`src/rtl/btn_trigger_gen.sv`:
```
// Button front end: 2-flop sync, debounce FSM, single-cycle trigger and long-press pulses.
// Trigger rises DEBOUNCE_CYCLES+1 edges after btn_in is first sampled high; a press accepted while busy is dropped and counted.
module btn_trigger_gen #(
  parameter int unsigned DEBOUNCE_CYCLES   = 16,
  parameter int unsigned LONG_PRESS_CYCLES = 1024
) (
  input  logic       clk,
  input  logic       rstn,
  input  logic       btn_in,
  input  logic       busy,
  output logic       trig_pulse,
  output logic       long_pulse,
  output logic       btn_level,
  output logic [7:0] drop_cnt
);

  localparam int unsigned DB_W   = $clog2(DEBOUNCE_CYCLES);
  localparam int unsigned HOLD_W = $clog2(LONG_PRESS_CYCLES);

  localparam logic [DB_W-1:0]   DB_ONE    = DB_W'(1);
  localparam logic [DB_W-1:0]   DB_LAST   = DB_W'(DEBOUNCE_CYCLES - 1);
  localparam logic [HOLD_W-1:0] HOLD_ONE  = HOLD_W'(1);
  localparam logic [HOLD_W-1:0] HOLD_LAST = HOLD_W'(LONG_PRESS_CYCLES - 1);
  localparam logic [7:0]        DROP_MAX  = 8'hFF;

  typedef enum logic [1:0] {
    IDLE       = 2'd0,
    DB_PRESS   = 2'd1,
    PRESSED    = 2'd2,
    DB_RELEASE = 2'd3
  } state_t;

  logic              r_sync1;
  logic              r_sync2;
  logic              w_btn_s;
  state_t            r_state;
  logic [DB_W-1:0]   r_db_cnt;
  logic [HOLD_W-1:0] r_hold_cnt;
  logic              r_long_fired;
  logic              r_trig;
  logic              r_long;
  logic              r_level;
  logic [7:0]        r_drop_cnt;

  always_ff @(posedge clk or negedge rstn) begin
    if (!rstn) begin
      r_sync1 <= 1'b0;
      r_sync2 <= 1'b0;
    end else begin
      r_sync1 <= btn_in;
      r_sync2 <= r_sync1;
    end
  end

  assign w_btn_s = r_sync2;

  always_ff @(posedge clk or negedge rstn) begin
    if (!rstn) begin
      r_state      <= IDLE;
      r_db_cnt     <= '0;
      r_hold_cnt   <= '0;
      r_long_fired <= 1'b0;
      r_trig       <= 1'b0;
      r_long       <= 1'b0;
      r_level      <= 1'b0;
      r_drop_cnt   <= '0;
    end else begin
      r_trig <= 1'b0;
      r_long <= 1'b0;
      case (r_state)
        IDLE: begin
          if (w_btn_s) begin
            r_state  <= DB_PRESS;
            r_db_cnt <= DB_ONE;
          end
        end

        DB_PRESS: begin
          if (!w_btn_s) begin
            r_state  <= IDLE;
            r_db_cnt <= '0;
          end else if (r_db_cnt == DB_LAST) begin
            r_state    <= PRESSED;
            r_db_cnt   <= '0;
            r_hold_cnt <= '0;
            r_level    <= 1'b1;
            // busy only matters on this acceptance edge
            if (busy) begin
              if (r_drop_cnt != DROP_MAX) begin
                r_drop_cnt <= r_drop_cnt + 8'd1;
              end
            end else begin
              r_trig <= 1'b1;
            end
          end else begin
            r_db_cnt <= r_db_cnt + DB_ONE;
          end
        end

        PRESSED: begin
          // Hold counter parks at its last value so it can never wrap into a second long pulse
          if (r_hold_cnt == HOLD_LAST) begin
            if (!r_long_fired) begin
              r_long       <= 1'b1;
              r_long_fired <= 1'b1;
            end
          end else begin
            r_hold_cnt <= r_hold_cnt + HOLD_ONE;
          end
          if (!w_btn_s) begin
            r_state  <= DB_RELEASE;
            r_db_cnt <= DB_ONE;
          end
        end

        DB_RELEASE: begin
          if (w_btn_s) begin
            r_state  <= PRESSED;
            r_db_cnt <= '0;
          end else if (r_db_cnt == DB_LAST) begin
            r_state      <= IDLE;
            r_db_cnt     <= '0;
            r_level      <= 1'b0;
            r_long_fired <= 1'b0;
          end else begin
            r_db_cnt <= r_db_cnt + DB_ONE;
          end
        end

        default: begin
          r_state  <= IDLE;
          r_db_cnt <= '0;
          r_level  <= 1'b0;
        end
      endcase
    end
  end

  assign trig_pulse = r_trig;
  assign long_pulse = r_long;
  assign btn_level  = r_level;
  assign drop_cnt   = r_drop_cnt;

endmodule

```
`config.mk`:
```
export PLATFORM = asap7
export DESIGN_NAME = btn_trigger_gen
export DESIGN_NICKNAME = d
export VERILOG_FILES = /design/src/rtl/btn_trigger_gen.sv
export SDC_FILE = /design/constraint.sdc
export NUM_CORES = 1
export LEC_CHECK = 0
export BUFFER_PORTS_ARGS = -buffer_cell BUFx2_ASAP7_75t_R
export CAP_MARGIN = 40
export CORE_MARGIN = 1
export CORE_UTILIZATION = 59
export CORNER = TC
export DETAILED_ROUTE_END_ITERATION = 16
export GPL_ROUTABILITY_DRIVEN = 0
export PLACE_DENSITY = 0.81
export RECOVER_POWER = 100
export SYNTH_ARGS = -nofsm -noshare
export SYNTH_HDL_FRONTEND = slang
export SYNTH_SLANG_ARGS = --single-unit
export TNS_END_PERCENT = 1
```
`constraint.sdc`:
```
# times in ps, capacitances in fF
create_clock -name clk -period 324 [get_ports clk]
set_clock_uncertainty 15 [all_clocks]
set_input_delay 64.8 -clock clk [delete_from_list [all_inputs] [get_ports clk]]
set_output_delay 64.8 -clock clk [all_outputs]
set_load 5 [all_outputs]
```
==> results of run 1 <==
cell usage in the layout (no fill, tap or decap):
master	count
NAND2x1	6
OAI22x1	2
INVx1	27
AOI21x1	3
NOR3x1	2
AO32x1	6
AND3x1	8
DFFASRHQNx1	30
XNOR2x2	4
OR2x2	4
AND2x2	4
OAI21x1	6
AND5x1	1
XNOR2x1	2
OR4x1	7
NOR2x1	11
BUFx2	23
BUFx3	7
OR3x1	12
OA21x2	5
OR5x1	7
XOR2x2	1
AND4x1	1
AO21x1	7
BUFx8	1
TIEHIx1	30
OA211x2	1
BUFx10	1
registers in the layout (all words and copies together) (netlist names), 2 cells and up:
| signal | flops |
|---|---|
| drop_cnt | 8 |
| r_db_cnt | 4 |
| r_hold_cnt | 10 |
| r_state | 2 |
power by group:
group          switching [uW]  internal [uW]
Sequential               2.55           74.2
Clock                    35.7           41.8
Combinational            13.6           8.26
Total                    51.8            124
worst register-to-register path, delay by kind of cell (launching register included):
family	cells	stage delay, ps
and+or+nand+nor	2	133
AOI/OAI and AO/OA	2	59
DFF	1	82
kinds of logic (layout without fill, tap and decap cells):
| family | count (synthesis) | in the layout | synth area share (%) |
|---|---|---|---|
| other cells | 1 | 30 | 0.1869 |
| flops | 30 | 30 | 48.60 |
| compound gates | 30 | 30 | 14.02 |
| buf+inv | 31 | 59 | 6.604 |
| xor+xnor | 7 | 7 | 4.922 |
| simple gates | 63 | 63 | 25.67 |
routing by layer:
| metal | vias up | track usage (%) |
|---|---|---|
| M7 | - | 0 |
| M4 | 26 | 2.561 |
| M3 | 87 | 16.75 |
| M6 | 0 | 0 |
| M2 | 925 | 15.12 |
| M5 | 0 | 3.459 |
| M1 | 638 | - |
how the worst max path moves through the flow:
stage                        startpoint            end  cells past startpoint
after floorplan             r_db_cnt[1]    drop_cnt[3]                      4
after global placement    r_hold_cnt[2]  r_hold_cnt[7]                      4
after detailed placement  r_hold_cnt[2]  r_hold_cnt[7]                      4
after CTS                 r_hold_cnt[2]  r_hold_cnt[7]                      4
after global routing      r_hold_cnt[2]  r_hold_cnt[7]                      4
final                     r_hold_cnt[2]  r_hold_cnt[7]                      4
final cells by class:
class / count / area [um^2] / share of cell area [%]
Clock buffer: 8 / 0.8165 / 2.884
Inverter: 27 / 1.181 / 4.171
Multi-Input combinational cell: 100 / 10.44 / 36.87
Sequential cell: 30 / 11.37 / 40.16
Tap cell: 46 / 1.341 / 4.737
Tie cell: 30 / 1.312 / 4.634
Timing Repair Buffer: 24 / 1.852 / 6.540
metrics by stage:
stage / util (%) / area, um^2 / worst slack (ps)
floorplan: - / 24.67 / 22.73
global placement: 70.58 / 27.45 / 26.68
detailed placement: 70.58 / 27.45 / 21.97
CTS: 72.86 / 28.34 / 22.68
global route: 72.79 / 28.31 / 16.18
finish: 72.79 / 28.31 / 21.35
what timing repair did:
| action | 4_1_cts | 5_1_grt |
|---|---|---|
| setup buffers | 0 | 0 |
| endpoints found under the hold margin | 1 | 0 |
| hold buffers | 1 | 0 |
==> impl_metrics.yaml, run 1 <==
die:
  die_h_um: 8.297
  rows: 23
  fp.dieW_um: 8.297
  dieArea_um2: 68.84
  ios: 15
  design.core.area_um2: 38.90
  start_util_pct: 60.16
worst_setup_path:
  cp.required_ps: 344
  path_buf_inv: 0
  crit_fanout: 5
  cpPeakStageDelay_ps: 82
  rr_startpoint: "r_hold_cnt[2]"
  critical-path-top-delay-family: "simple AND/OR/NAND/NOR gates"
  critical_path_class: "flip-flop to flip-flop"
  crit_arrival_ps: 322
  end_kind: "flip-flop"
  rrSetupSlack_ps: 21
  cpMostUsedCell: "OR5x1"
  reg2reg_to: "r_hold_cnt[7]"
  path_cells: "OR5x1 -> OR5x1 -> AOI21x1 -> AO32x1"
  cp-start-kind: "flip-flop"
  reg2reg_depth: 4
  slowest_stage: "DFFASRHQNx1"
logic_synthesis:
  synth_most_common_cell: "DFFASRHQNx1"
  yosysWarnings: 1
  ys_seq_area_share_pct: 48.60
  synth.avg_cell_area_um2: 0.1445
  synth_common_cells: "DFFASRHQNx1, INVx1, OR3x1"
  ys_top_cells_by_area: "DFFASRHQNx1, INVx1, OR3x1"
  yosysTopAreaCell: "DFFASRHQNx1"
  synthFlopType: "DFFASRHQNx1"
  synthArstFlopShare_pct: 100.0
  synth.distinct_cells: 26
  synth_top_area_share_pct: 48.60
  syn_area_um2: 23.40
  ys_ff_latch: 30
  netlist_instances: 162
route:
  drc: 0
  wl_per_cell_um: 1.536
  antenna_left: 0
  num_vias: 1676
  first_iter_violations: 33
  highest_layer: "M5"
  via_per_inst: 6.325
  m3_length_um: 218
  routed-wl-m4_um: 25
  wl_m2_um: 143
  dr.pass1.iters: 3
  wirelength_um: 407
cells_and_area:
  final_nets: 222
  syn_to_final_growth_pct: 21.00
  antennaDiodeCount: 0
  stdcell_count: 265
  drive_gt1_share_pct: 23.29
  fillers: 200
sta:
  post-route-period-util_pct: 93.41
  worst_hold_slack_ps: 15.26
  hold_viol_final: 0
  max_freq_ghz: 3.304
  worstMarginPinSlew_ps: 127.6
  fin_setup_tns_ps: 0
  drv_slew: 0
  setup_viol: 0
  grt_setup_unrepaired: "false"
  relSlewSlack_pct: 60.11
  fin_crit_ps: 302.6
clock_tree:
  cts_max_level: 2
  cts_tree: "built"
  cts_resized: 0
  cts_root_buffer: "BUFx2"
  worstSkewPairLatency_ps: 51
  clkTransAtPathRegs_ps: 27
  clk_path_buf_depth: 2
  numCtsBuffers: 5
  cts.sinks: 30
global_route:
  grt_usage_pct: 7.738
  grt_max_degree: 31
  grt_pass1_wl_um: 661
  grt_pass1_vias: 1563
  gr-total-overflow: 0
power:
  power_density_nw_per_um2: 6217
  p_total_uw: 176.0
  power_leakage_uw: 0.02017
  irDropWorstVdd_mv: 2.398
min_path:
  hold_start: "btn_in"
  holdPathEnd: "r_sync1"
  hp-class: "primary input to flip-flop"
  worstHoldPathCells: 2
place:
  placed_cells: 256
  dp_hpwl_um: 316.6
  port_buffers: 14
job:
  max_cap_viol_count: 0
outcome:
  status: "complete, no violations"
Power figures use the tool's default switching activity.
==> inputs of run 2 (changes only) <==
ABC_AREA = 1   (was default)
CORE_UTILIZATION = 60   (was 59)
==> run 2 against run 1 <==
- cell area rose by 6.7%
- combinational power fell by 41%
- worst setup slack improved by 3.2 ps
- wire length fell by 5.7%
- synthesized cell count rose by 14%
- hold slack got worse by 1.4 ps
- final cell count rose by 6.8%
- first-iteration DRC count fell by 42%
- critical path depth rose by 2
==> impl_metrics.yaml, run 2 <==
route:
  wl_per_cell_um: 1.357
  wirelength_um: 384
  num_vias: 1631
  antenna_left: 0
  via_per_inst: 5.763
  first_iter_violations: 19
  dr.pass1.iters: 4
  drc: 0
logic_synthesis:
  synth_common_cells: "NAND2x1, INVx1, DFFASRHQNx1"
  syn_area_um2: 26.00
  netlist_instances: 184
  synthXorXnorAreaFrac_pct: 6.169
  synth_most_common_cell: "NAND2x1"
  synth_compound_area_share_pct: 10.32
  synth_comb_area_leader: "simple AND/OR/NAND/NOR gates"
  ys_top_cells_by_area: "DFFASRHQNx1, NAND2x1, INVx1"
  yosysWarnings: 1
  yosys.area_share.adder_pct: 0
  ys_ff_latch: 30
  synth_top_area_share_pct: 43.75
  synthArstFlopShare_pct: 100.0
  synthFlopType: "DFFASRHQNx1"
  synth.distinct_cells: 22
  synthSimpleGateAreaFrac_pct: 33.48
  ys_seq_area_share_pct: 43.75
  synth.avg_cell_area_um2: 0.1413
  yosysTopAreaCell: "DFFASRHQNx1"
job:
  max_cap_viol_count: 0
clock_tree:
  numCtsBuffers: 5
  worstSkewPairLatency_ps: 50
  cts_tree: "built"
  cts.sinks: 30
  cts_max_level: 2
  clkTransAtPathRegs_ps: 27
  clk_path_buf_depth: 2
  cts_root_buffer: "BUFx2"
worst_setup_path:
  critical_path_class: "flip-flop to flip-flop"
  crit_fanout: 9
  reg2reg_depth: 6
  cp-start-kind: "flip-flop"
  crit_arrival_ps: 315
  end_kind: "flip-flop"
  cp.required_ps: 340
global_route:
  grt_pass1_wl_um: 660
  grt_usage_pct: 6.766
  gr-total-overflow: 0
  grt_pass1_vias: 1551
  grt_max_degree: 31
sta:
  grt_setup_unrepaired: "false"
  relSlewSlack_pct: 59.49
  fin_ws_ps: 24.57
  max_freq_ghz: 3.340
  post-route-period-util_pct: 92.42
  fin_setup_tns_ps: 0
  hold_viol_final: 0
  worst_hold_slack_ps: 13.82
  drv_slew: 0
  worstMarginPinSlew_ps: 129.6
  setup_viol: 0
  fin_crit_ps: 299.4
cells_and_area:
  fin_area_um2: 30.21
  final_common_cell: "NAND2x1"
  largest_reg_flops: 10
  drive_gt1_share_pct: 20.00
  top_register: "r_hold_cnt"
  antennaDiodeCount: 0
  final_nets: 239
  syn_to_final_growth_pct: 16.21
  stdcell_count: 283
  layout.cells.most_common_list: "NAND2x1, INVx1, DFFASRHQNx1, TIEHIx1, BUFx2"
power:
  irDropWorstVdd_mv: 1.387
  power_leakage_uw: 0.02018
  power_density_nw_per_um2: 4500
die:
  rows: 24
  die_h_um: 8.582
  fp.dieW_um: 8.582
  dieArea_um2: 73.65
  design.core.area_um2: 42.34
  start_util_pct: 61.40
  ios: 15
place:
  placed_area_um2: 29.68
  port_buffers: 14
  dp_hpwl_um: 295
  placed_cells: 275
  dp_slack_ps: 34.11
outcome:
  status: "complete, no violations"
min_path:
  hp-class: "primary input to flip-flop"
  worstHoldPathCells: 2
## run 2: changes by cell type after synthesis, moves of 7 or more
| cell | delta |
|---|---|
| OR5x1 | -7 |
| NAND2x1 | +31 |
| NAND3x1 | +9 |
| AND3x1 | -8 |
| XOR2x2 | +8 |
| OR4x1 | -7 |
## run 2: area by class of cell
cell class	count	area [um^2]
multi-input cells	118	12.93
fillers	205	12.13
flip-flops and latches	30	11.37
inverters	35	1.589
well taps	48	1.400
tie cells	30	1.312
repair buffers	15	1.094
clock buffers	7	0.5103
## run 2: layer usage
layer  vias up  wire length, um  GRT usage [%]
M5           0                7          1.437
M4          17               26          2.743
M7           -                0              0
M2         907              142          13.66
M3          73              207          14.81
M1         634                -              -
M6           0                0              0
## run 2: kinds of logic (layout without fill, tap and decap cells)
group	Yosys count	count (layout)
simple gates	84	84
compound gates	24	24
other cells	1	30
flops	30	30
buf+inv	35	57
xor+xnor	10	10
## run 2: final timing paths
check / from / endpoint / slack [ps]
hold reg to reg: r_sync1 / r_sync2 / 30
setup reg to reg: r_db_cnt[0] / r_hold_cnt[8] / 25
max in group asynchronous: rstn / drop_cnt[0] / 245
hold / removal: btn_in / r_sync1 / 14
setup / recovery: r_db_cnt[0] / r_hold_cnt[8] / 25
min in group asynchronous: rstn / r_db_cnt[3] / 18
## run 2: where the power goes
group          internal, uW  total (uW)  switching (uW)  leakage [uW]
sequential             64.8        67.0            2.17       0.00437
combinational          4.24        12.8            8.58        0.0153
clock                  21.7        56.1            34.4      0.000477
total                  90.8         136            45.1        0.0202
## run 2: worst max-delay path, stage by stage (launching register included)
cell	delay (ps)
DFFASRHQNx1	76
NOR2x1	35
NAND3x2	34
NOR2x2	25
AOI21x1	55
NAND2x1	22
NAND2x1	16
## run 2: through the flow
| stage | power (uW) | utilization [%] |
|---|---|---|
| 3_3_place_gp | 81.92 | 70.11 |
| 6_report | 135.9 | 71.35 |
| 3_5_place_dp | 82.14 | 70.11 |
| 2_1_floorplan | 78.75 | - |
| 5_1_grt | 140.2 | 71.35 |
| 4_1_cts | 136.8 | 71.49 |
## run 2: timing repair
item,4_1_cts,5_1_grt
hold buffers,1,0
resized for setup,0,0
hold endpoints to repair,1,0
setup buffers,0,0
